`config.mk`:
```
export PLATFORM = asap7
export DESIGN_NAME = mbist_march_ctrl
export DESIGN_NICKNAME = d
export VERILOG_FILES = /design/src/rtl/mbist_march_ctrl.sv
export SDC_FILE = /design/constraint.sdc
export NUM_CORES = 1
export LEC_CHECK = 0
export BUFFER_PORTS_ARGS = -buffer_cell BUFx3_ASAP7_75t_R
export CORE_UTILIZATION = 50
export CORNER = TC
export DETAILED_ROUTE_END_ITERATION = 8
export GPL_TIMING_DRIVEN = 0
export PLACE_DENSITY = 0.81
export SETUP_SLACK_MARGIN = 10.0
export SLEW_MARGIN = 30
export SYNTH_ARGS = -nofsm -noshare
export SYNTH_HDL_FRONTEND = slang
export SYNTH_SLANG_ARGS = --single-unit
```
`constraint.sdc`:
```
# times in ps, capacitances in fF
create_clock -name clk -period 700 [get_ports clk]
set_clock_uncertainty 20 [all_clocks]
set_input_delay 105 -clock clk [delete_from_list [all_inputs] [get_ports clk]]
set_output_delay 105 -clock clk [all_outputs]
set_load 5 [all_outputs]
```
`src/rtl/mbist_march_ctrl.sv`:
```
// mbist_march_ctrl: March C- BIST sequencer with 2-cycle read compare pipeline and first-fail capture
module mbist_march_ctrl #(
  parameter int DATA_WIDTH = 8,
  parameter int ADDR_WIDTH = 4,
  parameter int CAPACITY   = 15,
  parameter int CNT_WIDTH  = 8
) (
  input  logic                  clk,
  input  logic                  rst,
  input  logic                  start,
  output logic                  mem_write_read,
  output logic [ADDR_WIDTH-1:0] mem_address,
  output logic [DATA_WIDTH-1:0] mem_wdata,
  input  logic [DATA_WIDTH-1:0] mem_rdata,
  output logic                  busy,
  output logic                  done,
  output logic                  fail,
  output logic [ADDR_WIDTH-1:0] fail_addr,
  output logic [2:0]            fail_element,
  output logic [CNT_WIDTH-1:0]  fail_count
);
  typedef enum logic [2:0] {IDLE, PREP, RUN, DRAIN, DONE} state_t;
  localparam logic [ADDR_WIDTH-1:0] CAP = ADDR_WIDTH'(CAPACITY);
  state_t state_q, state_d;
  // elem/addr/ph point at the op to issue next; elem 6 means the march is exhausted
  logic [2:0] elem_q, elem_d, cur_elem_q, cur_elem_d, elem1_q, elem1_d, elem2_q, elem2_d;
  logic [ADDR_WIDTH-1:0] addr_q, addr_d, maddr_q, maddr_d, addr1_q, addr1_d, addr2_q, addr2_d;
  logic [ADDR_WIDTH-1:0] fail_addr_q, fail_addr_d;
  logic [DATA_WIDTH-1:0] wdata_q, wdata_d;
  logic [CNT_WIDTH-1:0] fail_cnt_q, fail_cnt_d;
  logic [2:0] fail_elem_q, fail_elem_d;
  logic ph_q, ph_d, drain_q, drain_d, we_q, we_d, cur_bg_q, cur_bg_d;
  logic v1_q, v1_d, v2_q, v2_d, bg1_q, bg1_d, bg2_q, bg2_d;
  logic busy_q, busy_d, done_q, done_d, fail_q, fail_d;
  logic single, down, last_addr, step, nx_down, nx_ph, bg_p, bg_nx, wr_p, mism;
  logic [2:0] nx_elem;
  logic [ADDR_WIDTH-1:0] nx_addr;
  always_comb begin
    single    = (elem_q == 3'd0) || (elem_q == 3'd5);
    down      = (elem_q == 3'd3) || (elem_q == 3'd4);
    last_addr = down ? (addr_q == '0) : (addr_q == CAP);
    step      = single || ph_q;
    nx_elem   = (step && last_addr) ? elem_q + 3'd1 : elem_q;
    nx_down   = (nx_elem == 3'd3) || (nx_elem == 3'd4);
    nx_addr   = !step ? addr_q : last_addr ? (nx_down ? CAP : '0) :
                down ? addr_q - ADDR_WIDTH'(1) : addr_q + ADDR_WIDTH'(1);
    nx_ph     = !step;
    bg_p      = ph_q ? (elem_q == 3'd1 || elem_q == 3'd3) : (elem_q == 3'd2 || elem_q == 3'd4);
    bg_nx     = nx_ph ? (nx_elem == 3'd1 || nx_elem == 3'd3) : (nx_elem == 3'd2 || nx_elem == 3'd4);
    wr_p      = (elem_q == 3'd0) || ph_q;
    mism      = v2_q && (mem_rdata != {DATA_WIDTH{bg2_q}});
    state_d     = state_q;
    elem_d      = elem_q;
    addr_d      = addr_q;
    ph_d        = ph_q;
    drain_d     = drain_q;
    we_d        = 1'b0;
    maddr_d     = '0;
    wdata_d     = '0;
    cur_bg_d    = bg_p;
    cur_elem_d  = elem_q;
    busy_d      = busy_q;
    done_d      = done_q;
    v1_d        = (state_q == RUN) && !we_q;
    bg1_d       = cur_bg_q;
    addr1_d     = maddr_q;
    elem1_d     = cur_elem_q;
    v2_d        = v1_q;
    bg2_d       = bg1_q;
    addr2_d     = addr1_q;
    elem2_d     = elem1_q;
    fail_d      = fail_q || mism;
    fail_addr_d = (mism && !fail_q) ? addr2_q : fail_addr_q;
    fail_elem_d = (mism && !fail_q) ? elem2_q : fail_elem_q;
    fail_cnt_d  = (mism && !(&fail_cnt_q)) ? fail_cnt_q + CNT_WIDTH'(1) : fail_cnt_q;
    case (state_q)
      IDLE, DONE: if (start) begin
        state_d     = PREP;
        busy_d      = 1'b1;
        done_d      = 1'b0;
        elem_d      = 3'd0;
        addr_d      = '0;
        ph_d        = 1'b0;
        fail_d      = 1'b0;
        fail_addr_d = '0;
        fail_elem_d = 3'd0;
        fail_cnt_d  = '0;
      end
      PREP, RUN: if (elem_q != 3'd6) begin
        state_d = RUN;
        we_d    = wr_p;
        maddr_d = addr_q;
        wdata_d = {DATA_WIDTH{bg_nx}};
        elem_d  = nx_elem;
        addr_d  = nx_addr;
        ph_d    = nx_ph;
      end else begin
        state_d = DRAIN;
        drain_d = 1'b0;
      end
      DRAIN: begin
        drain_d = 1'b1;
        state_d = drain_q ? DONE : DRAIN;
        busy_d  = !drain_q;
        done_d  = drain_q;
      end
      default: state_d = IDLE;
    endcase
  end
  always_ff @(posedge clk) begin
    if (rst) begin
      state_q     <= IDLE;
      elem_q      <= '0;
      addr_q      <= '0;
      ph_q        <= 1'b0;
      drain_q     <= 1'b0;
      we_q        <= 1'b0;
      maddr_q     <= '0;
      wdata_q     <= '0;
      cur_bg_q    <= 1'b0;
      cur_elem_q  <= '0;
      v1_q        <= 1'b0;
      v2_q        <= 1'b0;
      bg1_q       <= 1'b0;
      bg2_q       <= 1'b0;
      addr1_q     <= '0;
      addr2_q     <= '0;
      elem1_q     <= '0;
      elem2_q     <= '0;
      busy_q      <= 1'b0;
      done_q      <= 1'b0;
      fail_q      <= 1'b0;
      fail_addr_q <= '0;
      fail_elem_q <= '0;
      fail_cnt_q  <= '0;
    end else begin
      state_q     <= state_d;
      elem_q      <= elem_d;
      addr_q      <= addr_d;
      ph_q        <= ph_d;
      drain_q     <= drain_d;
      we_q        <= we_d;
      maddr_q     <= maddr_d;
      wdata_q     <= wdata_d;
      cur_bg_q    <= cur_bg_d;
      cur_elem_q  <= cur_elem_d;
      v1_q        <= v1_d;
      v2_q        <= v2_d;
      bg1_q       <= bg1_d;
      bg2_q       <= bg2_d;
      addr1_q     <= addr1_d;
      addr2_q     <= addr2_d;
      elem1_q     <= elem1_d;
      elem2_q     <= elem2_d;
      busy_q      <= busy_d;
      done_q      <= done_d;
      fail_q      <= fail_d;
      fail_addr_q <= fail_addr_d;
      fail_elem_q <= fail_elem_d;
      fail_cnt_q  <= fail_cnt_d;
    end
  end
  assign mem_write_read = we_q;
  assign mem_address    = maddr_q;
  assign mem_wdata      = wdata_q;
  assign busy           = busy_q;
  assign done           = done_q;
  assign fail           = fail_q;
  assign fail_addr      = fail_addr_q;
  assign fail_element   = fail_elem_q;
  assign fail_count     = fail_cnt_q;
endmodule

```
==> results.txt, run 1 <==
Top-count cell post-synth: DFFHQNx1
Clk Latency, worst-skew pair: 63 ps
Sw Ratio: 28.0%
Final Net Count: 340
Worst Max-Slew Pin Slew: 72.1 ps
Synthesized cell area: 37.1 µm²
CTS resizes: 0
Critical path depth in cells: 8
FF-to-FF End: addr_q[2]$_SDFFE_PP0P_
Routability cong.: 0.510
Critical path's slowest cell: DFFHQNx1
Maximum achievable frequency: 3070 MHz
Clock share of power: 38.9%
Vias/cell: 6.22
Internal power: 0.000161 W
IO Pins: 42
Initial Util: 51.6%
DIE AREA: 113 µm²
Drt wl/cell: 1.41 µm
Ys Warns: 1
Root Buffer: BUFx2
Post-synthesis cell type count: 38
RSZ-0062 raised after global routing: false
Pre-CTS setup slack: 331 ps
Status: finished clean
Worst hold path type: reg2reg
Placed Cells: 379
Combinational fraction of design power: 13.7%
CP top delay family: compound AO/OA/AOI/OAI gates
ANT nets after route: 0
Fin area: 44.4 µm²
First-pass GRT wire length: 947 µm
Fraction of layout cells with a size suffix above 1: 34.8%
CP required: 728 ps
Max Transition Viols Final: 0
Iter 0 DRT Violations: 84
Post-synth top area cell: DFFHQNx1
Post-CTS setup buffers: 0
Power, Total: 0.000224 W
Largest net degree at the start of global routing: 13
Hold path depth: 1
Hold_buf cts: 0
Sequential Power Share: 47.4%
Async S/R FF share, synth: 0%
Syn Area/Cell: 0.134 µm²
Rel. slew slack: 77.5%
P_sw: 0.0000628 W
Grt ovf: 0
Critical Path End: addr_q[2]$_SDFFE_PP0P_
Crit path kind: reg2reg
Largest cells by area after synthesis: DFFHQNx1 46%, NOR2x1 6.4%, INVx1 4.7%
CTS sink count: 58
Die width: 10.6 µm
Worst-path clk slew: 36 ps
Worst R2R Path Depth: 8
CP peak stage delay: 75 ps
Fill count: 393
Max_cap viols: 0
HPWL after DPL: 435 µm
Final wirelength: 556 µm
Final number of setup-violating endpoints: 0
CTS tree: done
Slack of the critical path: 375 ps
Max Buffers Root-to-Sink: 2
Share of the synthesized area in the top cell type: 45.6%
Top_reg_cell synth: DFFHQNx1
Seq/Total Area, Yosys: 45.6%
Antenna diode count: 0
Final period utilization: 46.5%
WP data arrival: 354 ps
Worst vdd ir: 0.00149 V
H-tree Lvls: 3
Pleak: 44.1 nW
CP Max Fanout: 10
Row count: 31
Critical path origin: cur_elem_d[2]$_SDFFE_PP0P_
Fin cells: 395
Buf/Inv on CP: 2
Final min period: 325 ps
Vias in the first global route: 2337
Via count: 2455
Crit path capture type: flip-flop
Footprint of the multi-input gates: 17.0 µm²
Placed Area: 42.4 µm²
Reg-to-Reg Start: cur_elem_d[2]$_SDFFE_PP0P_
Worst path cell trace: BUFx8, AND2x4, NOR2x1, INVx1, FAx1, OA211x2, OA21x2, OAI22x1
Synth cell count leaders: 58 x DFFHQNx1, 40 x INVx1, 27 x NOR2x1, 16 x AND3x1, 15 x OR3x1
Total GRT Usage: 6.49%
FF-to-FF setup slack: 375 ps
Area Overhead vs Synth: 19.7%
Critical path launch point type: flip-flop
Setup_tns: 0 ps
FF+latch count, synth: 58
Post-Syn Nets: 289
Core Area: 71.9 µm²
CTS buffer count: 9
Post-Syn Instances: 277
DRC Markers: 0
Final Hold Fails: 0
Port buffer count: 40
Register Area: 16.9 µm²
Die H: 10.6 µm
Detailed Routing Iterations Pass 1: 3
P per Cell Area: 5050 nW/µm²
## how the worst min path moves through the flow
stage | start | slack [ps] | to
global route | v1_q$_SDFF_PP0_ | 22 | v2_q$_SDFF_PP0_
global placement | addr1_q[1]$_SDFF_PP0_ | 29 | addr2_q[1]$_SDFF_PP0_
detailed placement | v1_q$_SDFF_PP0_ | 29 | v2_q$_SDFF_PP0_
floorplan | addr1_q[0]$_SDFF_PP0_ | 29 | addr2_q[0]$_SDFF_PP0_
finish | cur_elem_q[2]$_SDFF_PP0_ | 23 | elem1_q[2]$_SDFF_PP0_
CTS | v1_q$_SDFF_PP0_ | 23 | v2_q$_SDFF_PP0_
## metal layers
layer	wire [µm]	vias to the layer above	track usage [%]	part of all wire (%)
M4	49	39	2.54	8.8
M6	0	0	0	0
M1	-	1032	-	-
M5	24	0	2.94	4.3
M7	0	-	0	0
M3	280	114	13.4	50
M2	201	1270	12.9	36
## flip-flops by register name, indices dropped and copies added (netlist names), 3 cells and up
name and count:
elem1_q 3, cur_elem_d 3, state_q 3, cur_elem_q 3
addr2_q 4, mem_address 4, addr_q 4, addr1_q 4
fail_count 8, fail_addr 4, fail_element 3, elem2_q 3
## layout make-up
class	count	share of cell area [%]
clock buffers	11	3.45
well taps	62	4.07
clock inverters	5	1.08
repair buffers	40	7.88
inverters	40	3.94
flip-flops and latches	58	38.1
multi-input cells	163	38.3
plain buffers	16	3.22
## layout by cell type, fill, tap and decap left out, types with 8 or more instances in the layout
master    synthesis  final
AND2x2           11     11
AND3x1           16     16
AO21x1            9      9
BUFx2            12     21
BUFx3             1     41
DFFHQNx1         58     58
INVx1            40     40
NAND2x1          14     14
NOR2x1           27     27
OA211x2          11     11
OA21x2            8      8
OR3x1            15     15
## worst register-to-register path, delay by kind of cell, from the launching register on
family                   cells  stage delay (ps)
AO/OA/AOI/OAI                3               86
flip-flops                   1               75
buffers and inverters        2               59
AND/OR/NAND/NOR              2               44
adder cells (fa/ha/maj)      1               27
## per-stage QoR
| step | utilization (%) | hold slack (ps) |
|---|---|---|
| 2_1_floorplan | - | 28.9 |
| 3_3_place_gp | 59.0 | 28.9 |
| 3_5_place_dp | 59.0 | 29.4 |
| 4_1_cts | 61.8 | 22.7 |
| 5_1_grt | 61.8 | 22.2 |
| 6_report | 61.8 | 22.7 |
## logic make-up after synthesis
group / share of synthesized area (%)
compound gates: 16.8
xor+xnor: 1.30
fa+ha+maj: 0.550
simple gates: 27.2
flops: 45.6
buf+inv: 8.57
## power by group through the flow
stage,Sequential [W],Clock [W],Combinational (W)
2_1_floorplan,0.000110,0,0.0000253
6_report,0.000106,0.0000873,0.0000307
4_1_cts,0.000106,0.0000880,0.0000307
3_5_place_dp,0.000111,0,0.0000306
5_1_grt,0.000106,0.0000910,0.0000321
3_3_place_gp,0.000111,0,0.0000306
(Power assumes the default switching activity.)
==> run 2, diff against run 1 <==
PLACE_DENSITY = 0.83   (was 0.81)
clock period = 270 ps   (was 700 ps; I/O delays follow)
==> results.txt, run 2 (synthesis results as in run 1) <==
Final period utilization: 113% (was 46.5%)
DIE AREA: 113 µm² (unchanged)
Via count: 2658 (was 2455)
Final wirelength: 657 µm (was 556 µm)
Failing checks: negative setup slack
CTS sink count: 58 (unchanged)
Hold path depth: 4 (was 1)
Worst Max-Slew Pin Slew: 89.8 ps (was 72.1 ps)
Rel. slew slack: 71.9% (was 77.5%)
Max FFs per register: 8 (unchanged)
Total GRT Usage: 7.20% (was 6.49%)
Worst vdd ir: 0.00394 V (was 0.00149 V)
Grt ovf: 0 (unchanged)
Final min period: 305 ps (was 325 ps)
DRC Markers: 0 (unchanged)
Register Area: 16.9 µm² (about the same)
RSZ-0062 raised after global routing: true (was false)
Worst-path clk slew: 35 ps (was 36 ps)
Worst R2R Path Depth: 7 (was 8)
Core Area: 71.9 µm² (unchanged)
Antenna diode count: 0 (unchanged)
Final number of setup-violating endpoints: 10 (was 0)
Buf/Inv on CP: 1 (was 2)
Area Overhead vs Synth: 31.6% (was 19.7%)
IO Pins: 42 (unchanged)
CP Max Fanout: 6 (was 10)
Port buffer count: 40 (unchanged)
Slack of the critical path: -35.0 ps (was 375 ps)
First-pass GRT wire length: 1060 µm (was 947 µm)
WP data arrival: 336 ps (was 354 ps)
Drt wl/cell: 1.52 µm (was 1.41 µm)
Crit path kind: reg2reg (unchanged)
Critical path's slowest cell: DFFHQNx1 (unchanged)
Vias/cell: 6.15 (was 6.22)
Status: finished, violations left (was finished clean)
Pre-CTS setup slack: -45.3 ps (was 331 ps)
P per Cell Area: 12200 nW/µm² (was 5050 nW/µm²)
Final Net Count: 377 (was 340)
Fill count: 329 (was 393)
Clk Latency, worst-skew pair: 65 ps (was 63 ps)
Most frequent cells in the layout: 68 x BUFx3, 57 x DFFHQNx1, 34 x INVx1 (was 58 x DFFHQNx1, 41 x BUFx3, 40 x INVx1)
CTS tree: done (unchanged)
Critical path depth in cells: 7 (was 8)
Commonest non-fill, non-tap cell in the layout: BUFx3 (was DFFHQNx1)
Placed Area: 42.6 µm² (was 42.4 µm²)
Power, Total: 0.000594 W (was 0.000224 W)
Worst hold path type: in2reg (was reg2reg)
Fin Hold WS: 9.90 ps (was 22.7 ps)
Pleak: 53.5 nW (was 44.1 nW)
H-tree Lvls: 3 (unchanged)
CP required: 301 ps (was 728 ps)
CP peak stage delay: 60 ps (was 75 ps)
CP top delay family: simple AND/OR/NAND/NOR gates (was compound AO/OA/AOI/OAI gates)
Footprint of the multi-input gates: 17.7 µm² (was 17.0 µm²)
Die width: 10.6 µm (unchanged)
Die H: 10.6 µm (unchanged)
Iter 0 DRT Violations: 83 (was 84)
Worst path cell trace: BUFx6f, NOR2x1, AND2x4, OR4x1, NAND2x1, AND5x1, AO221x2 (was BUFx8, AND2x4, NOR2x1, INVx1, FAx1, OA211x2, OA21x2, OAI22x1)
HPWL after DPL: 448 µm (was 435 µm)
Max Buffers Root-to-Sink: 2 (unchanged)
Placed Cells: 379 (unchanged)
Max Transition Viols Final: 0 (unchanged)
ANT nets after route: 0 (unchanged)
Largest net degree at the start of global routing: 13 (unchanged)
Routability cong.: 0.500 (was 0.510)
Final Hold Fails: 0 (unchanged)
Crit path capture type: flip-flop (unchanged)
Detailed Routing Iterations Pass 1: 2 (was 3)
Root Buffer: BUFx2 (unchanged)
Maximum achievable frequency: 3280 MHz (was 3070 MHz)
CTS buffer count: 9 (unchanged)
Fraction of layout cells with a size suffix above 1: 45.9% (was 34.8%)
Max_cap viols: 0 (unchanged)
Fin cells: 432 (was 395)
Vias in the first global route: 2541 (was 2337)
Row count: 31 (unchanged)
Critical path launch point type: flip-flop (unchanged)
Fin area: 48.8 µm² (was 44.4 µm²)
Initial Util: 51.6% (unchanged)
## run 2: path summary, 6_finish.rpt
kind	start	endpoint	slack (ps)
setup / recovery	cur_elem_d[1]$_SDFFE_PP0P_	cur_elem_d[0]$_SDFFE_PP0P_	-35
hold / removal	rst	cur_elem_q[1]$_SDFF_PP0_	10
setup reg to reg	cur_elem_d[1]$_SDFFE_PP0P_	cur_elem_d[0]$_SDFFE_PP0P_	-35
hold reg to reg	addr1_q[2]$_SDFF_PP0_	addr2_q[2]$_SDFF_PP0_	22
## run 2: per-stage QoR
step / TNS [ps] / util [%]
floorplan: -150 / -
finish: -253 / 67.9
global placement: -364 / 59.2
CTS: -215 / 65.6
global route: -324 / 67.9
detailed placement: -380 / 59.2
## run 2: metal layers
layer	wire length [µm]	GRT usage (%)	vias up
M3	360	16.2	130
M7	0	0	-
M6	0	0	0
M5	27	2.11	0
M4	55	3.37	39
M1	-	-	1106
M2	214	13.1	1383
## run 2: final cells by class
| type | count | area share, % |
|---|---|---|
| timing repair buffer | 78 | 14.6 |
| clock buffer | 11 | 3.14 |
| multi-input combinational | 163 | 36.3 |
| sequential | 58 | 34.7 |
| buffer | 15 | 2.81 |
| tap | 62 | 3.70 |
| clock inverter | 5 | 0.986 |
| inverter | 40 | 3.82 |
## run 2: timing repair
action | in CTS | in global routing
setup buffers | 21 | 12
hold buffers | 4 | 1
setup endpoints to repair | 16 | 27
pin swaps | 15 | 27
resized for setup | 11 | 12
hold endpoints to repair | 7 | 2
## run 2: worst reg2reg max path, delay by kind of cell (launching register included)
family / cells / stage delay [ps]
DFF: 1 / 60
and+or+nand+nor: 5 / 168
buffers and inverters: 1 / 22
AOI/OAI and AO/OA: 1 / 23
## run 2: report_power, final
part | total (W) | internal, W | switching, W
sequential | 0.000274 | 0.000266 | 0.00000836
combinational | 0.0000936 | 0.0000434 | 0.0000502
clock | 0.000226 | 0.000117 | 0.000109
total | 0.000594 | 0.000426 | 0.000168
==> run 3, diff against run 2 <==
CORE_UTILIZATION = 40   (was 50)
PLACE_DENSITY = unset   (was 0.83)
PLACE_DENSITY_LB_ADDON = 0.08   (was unset)
==> results.txt, run 3 (synthesis results as in run 1) <==
RSZ-0062 raised after global routing: true (unchanged)
Worst-path clk slew: 33 ps (was 35 ps)
Slack of the critical path: -27.3 ps (was -35.0 ps)
Die width: 11.6 µm (was 10.6 µm)
Placed Cells: 387 (was 379)
Max_cap viols: 0 (unchanged)
Final Hold Fails: 0 (unchanged)
Final wirelength: 645 µm (was 657 µm)
CTS tree: done (unchanged)
Failing checks: negative setup slack (unchanged)
WP data arrival: 335 ps (was 336 ps)
Vias/cell: 5.92 (was 6.15)
First-pass GRT wire length: 1060 µm (about the same)
Die H: 11.6 µm (was 10.6 µm)
Area Overhead vs Synth: 29.4% (was 31.6%)
Rel. slew slack: 74.3% (was 71.9%)
Final Net Count: 372 (was 377)
Max Buffers Root-to-Sink: 2 (unchanged)
Crit path kind: reg2reg (unchanged)
Final min period: 297 ps (was 305 ps)
Commonest non-fill, non-tap cell in the layout: BUFx3 (unchanged)
Initial Util: 41.1% (was 51.6%)
Largest net degree at the start of global routing: 11 (was 13)
CP peak stage delay: 78 ps (was 60 ps)
ANT nets after route: 0 (unchanged)
Status: finished, violations left (unchanged)
Worst Max-Slew Pin Slew: 82.2 ps (was 89.8 ps)
Most frequent cells in the layout: 66 x BUFx3, 56 x DFFHQNx1, 35 x INVx1 (was 68 x BUFx3, 57 x DFFHQNx1, 34 x INVx1)
Worst path cell trace: NAND2x2, NOR2x2, OR4x1, AO21x1, OR3x1, AO221x2 (was BUFx6f, NOR2x1, AND2x4, OR4x1, NAND2x1, AND5x1, AO221x2)
DIE AREA: 135 µm² (was 113 µm²)
Max FFs per register: 8 (unchanged)
Antenna diode count: 0 (unchanged)
Final period utilization: 110% (was 113%)
DRC Markers: 0 (unchanged)
Row count: 35 (was 31)
Fin Hold WS: 14.3 ps (was 9.90 ps)
Routability cong.: 0.496 (was 0.500)
Maximum achievable frequency: 3360 MHz (was 3280 MHz)
Iter 0 DRT Violations: 63 (was 83)
H-tree Lvls: 3 (unchanged)
Fin cells: 435 (was 432)
CP Max Fanout: 4 (was 6)
Via count: 2577 (was 2658)
Final number of setup-violating endpoints: 8 (was 10)
Total GRT Usage: 6.02% (was 7.20%)
Worst hold path type: in2reg (unchanged)
Critical path launch point type: flip-flop (unchanged)
Core Area: 90.3 µm² (was 71.9 µm²)
HPWL after DPL: 452 µm (was 448 µm)
Max Transition Viols Final: 0 (unchanged)
Critical path's slowest cell: DFFHQNx2 (was DFFHQNx1)
Vias in the first global route: 2432 (was 2541)
Grt ovf: 0 (unchanged)
Detailed Routing Iterations Pass 1: 2 (unchanged)
CTS buffer count: 9 (unchanged)
Port buffer count: 40 (unchanged)
Worst vdd ir: 0.00461 V (was 0.00394 V)
Drt wl/cell: 1.48 µm (was 1.52 µm)
CP required: 308 ps (was 301 ps)
Root Buffer: BUFx2 (unchanged)
Fraction of layout cells with a size suffix above 1: 44.9% (was 45.9%)
Crit path capture type: flip-flop (unchanged)
CTS sink count: 58 (unchanged)
P per Cell Area: 12000 nW/µm² (was 12200 nW/µm²)
Pleak: 50.8 nW (was 53.5 nW)
IO Pins: 42 (unchanged)
Clk Latency, worst-skew pair: 61 ps (was 65 ps)
run 3: changes by cell type in the layout (fill, tap and decap cells not counted), sizes merged:
| cell | previous run | this run |
|---|---|---|
| INV | 45 | 42 |
| BUF | 104 | 102 |
run 3: cell type report:
cell class                 instances  area, µm²
sequential                        58       16.9
tap                               70       2.04
clock inverter                     2      0.146
multi-input combinational        163       17.6
fill                             462       42.3
timing repair buffer              72       6.28
buffer                            16       1.52
clock buffer                      14       1.65
inverter                          40       1.82
run 3: critical path: cells and delay by family, from the launching register on:
| kind | cells | cell delay [ps] |
|---|---|---|
| AND/OR/NAND/NOR | 4 | 128 |
| flip-flops | 1 | 78 |
| AO/OA/AOI/OAI | 2 | 66 |
run 3: report_power, final:
part           switching, W   total, W  internal (W)  leakage [nW]
sequential       0.00000809   0.000274      0.000266          12.8
combinational     0.0000501  0.0000944     0.0000443          35.8
clock             0.0000970   0.000205      0.000108          2.20
run 3: path summary, 6_finish.rpt:
path	start	end	slack, ps	depth (start not counted)
min	rst	cur_elem_q[0]$_SDFF_PP0_	14	4
max	cur_elem_d[0]$_SDFFE_PP0P_	cur_elem_d[2]$_SDFFE_PP0P_	-27	6
min reg2reg	addr1_q[2]$_SDFF_PP0_	addr2_q[2]$_SDFF_PP0_	22	1
max reg2reg	cur_elem_d[0]$_SDFFE_PP0P_	cur_elem_d[2]$_SDFFE_PP0P_	-27	6
run 3: per-stage QoR:
step                      worst slack [ps]  TNS, ps  total power, W  utilization (%)  instance area (µm²)
after CTS                            -30.3     -209        0.000573             52.3                 47.2
after detailed placement             -47.7     -406        0.000369             47.4                 42.8
final                                -27.3     -171        0.000574             53.1                 48.0
after global routing                 -32.0     -220        0.000592             53.1                 48.0
after global placement               -49.2     -411        0.000369             47.4                 42.8
after floorplan                      -30.9     -150        0.000353                -                 37.3
run 3: layer usage:
layer / vias to the layer above / GRT usage [%] / routed length, µm
M7: - / 0 / 0
M6: 0 / 0 / 0
M5: 0 / 2.66 / 29
M4: 42 / 2.10 / 44
M3: 114 / 12.1 / 319
M2: 1325 / 12.6 / 252
M1: 1096 / - / -
run 3: timing repair:
action	in CTS	in global routing
pin swaps	18	11
gates resized for setup	7	8
setup endpoints to repair	19	29
setup buffers	23	4
hold buffers	4	1
hold endpoints to repair	7	1
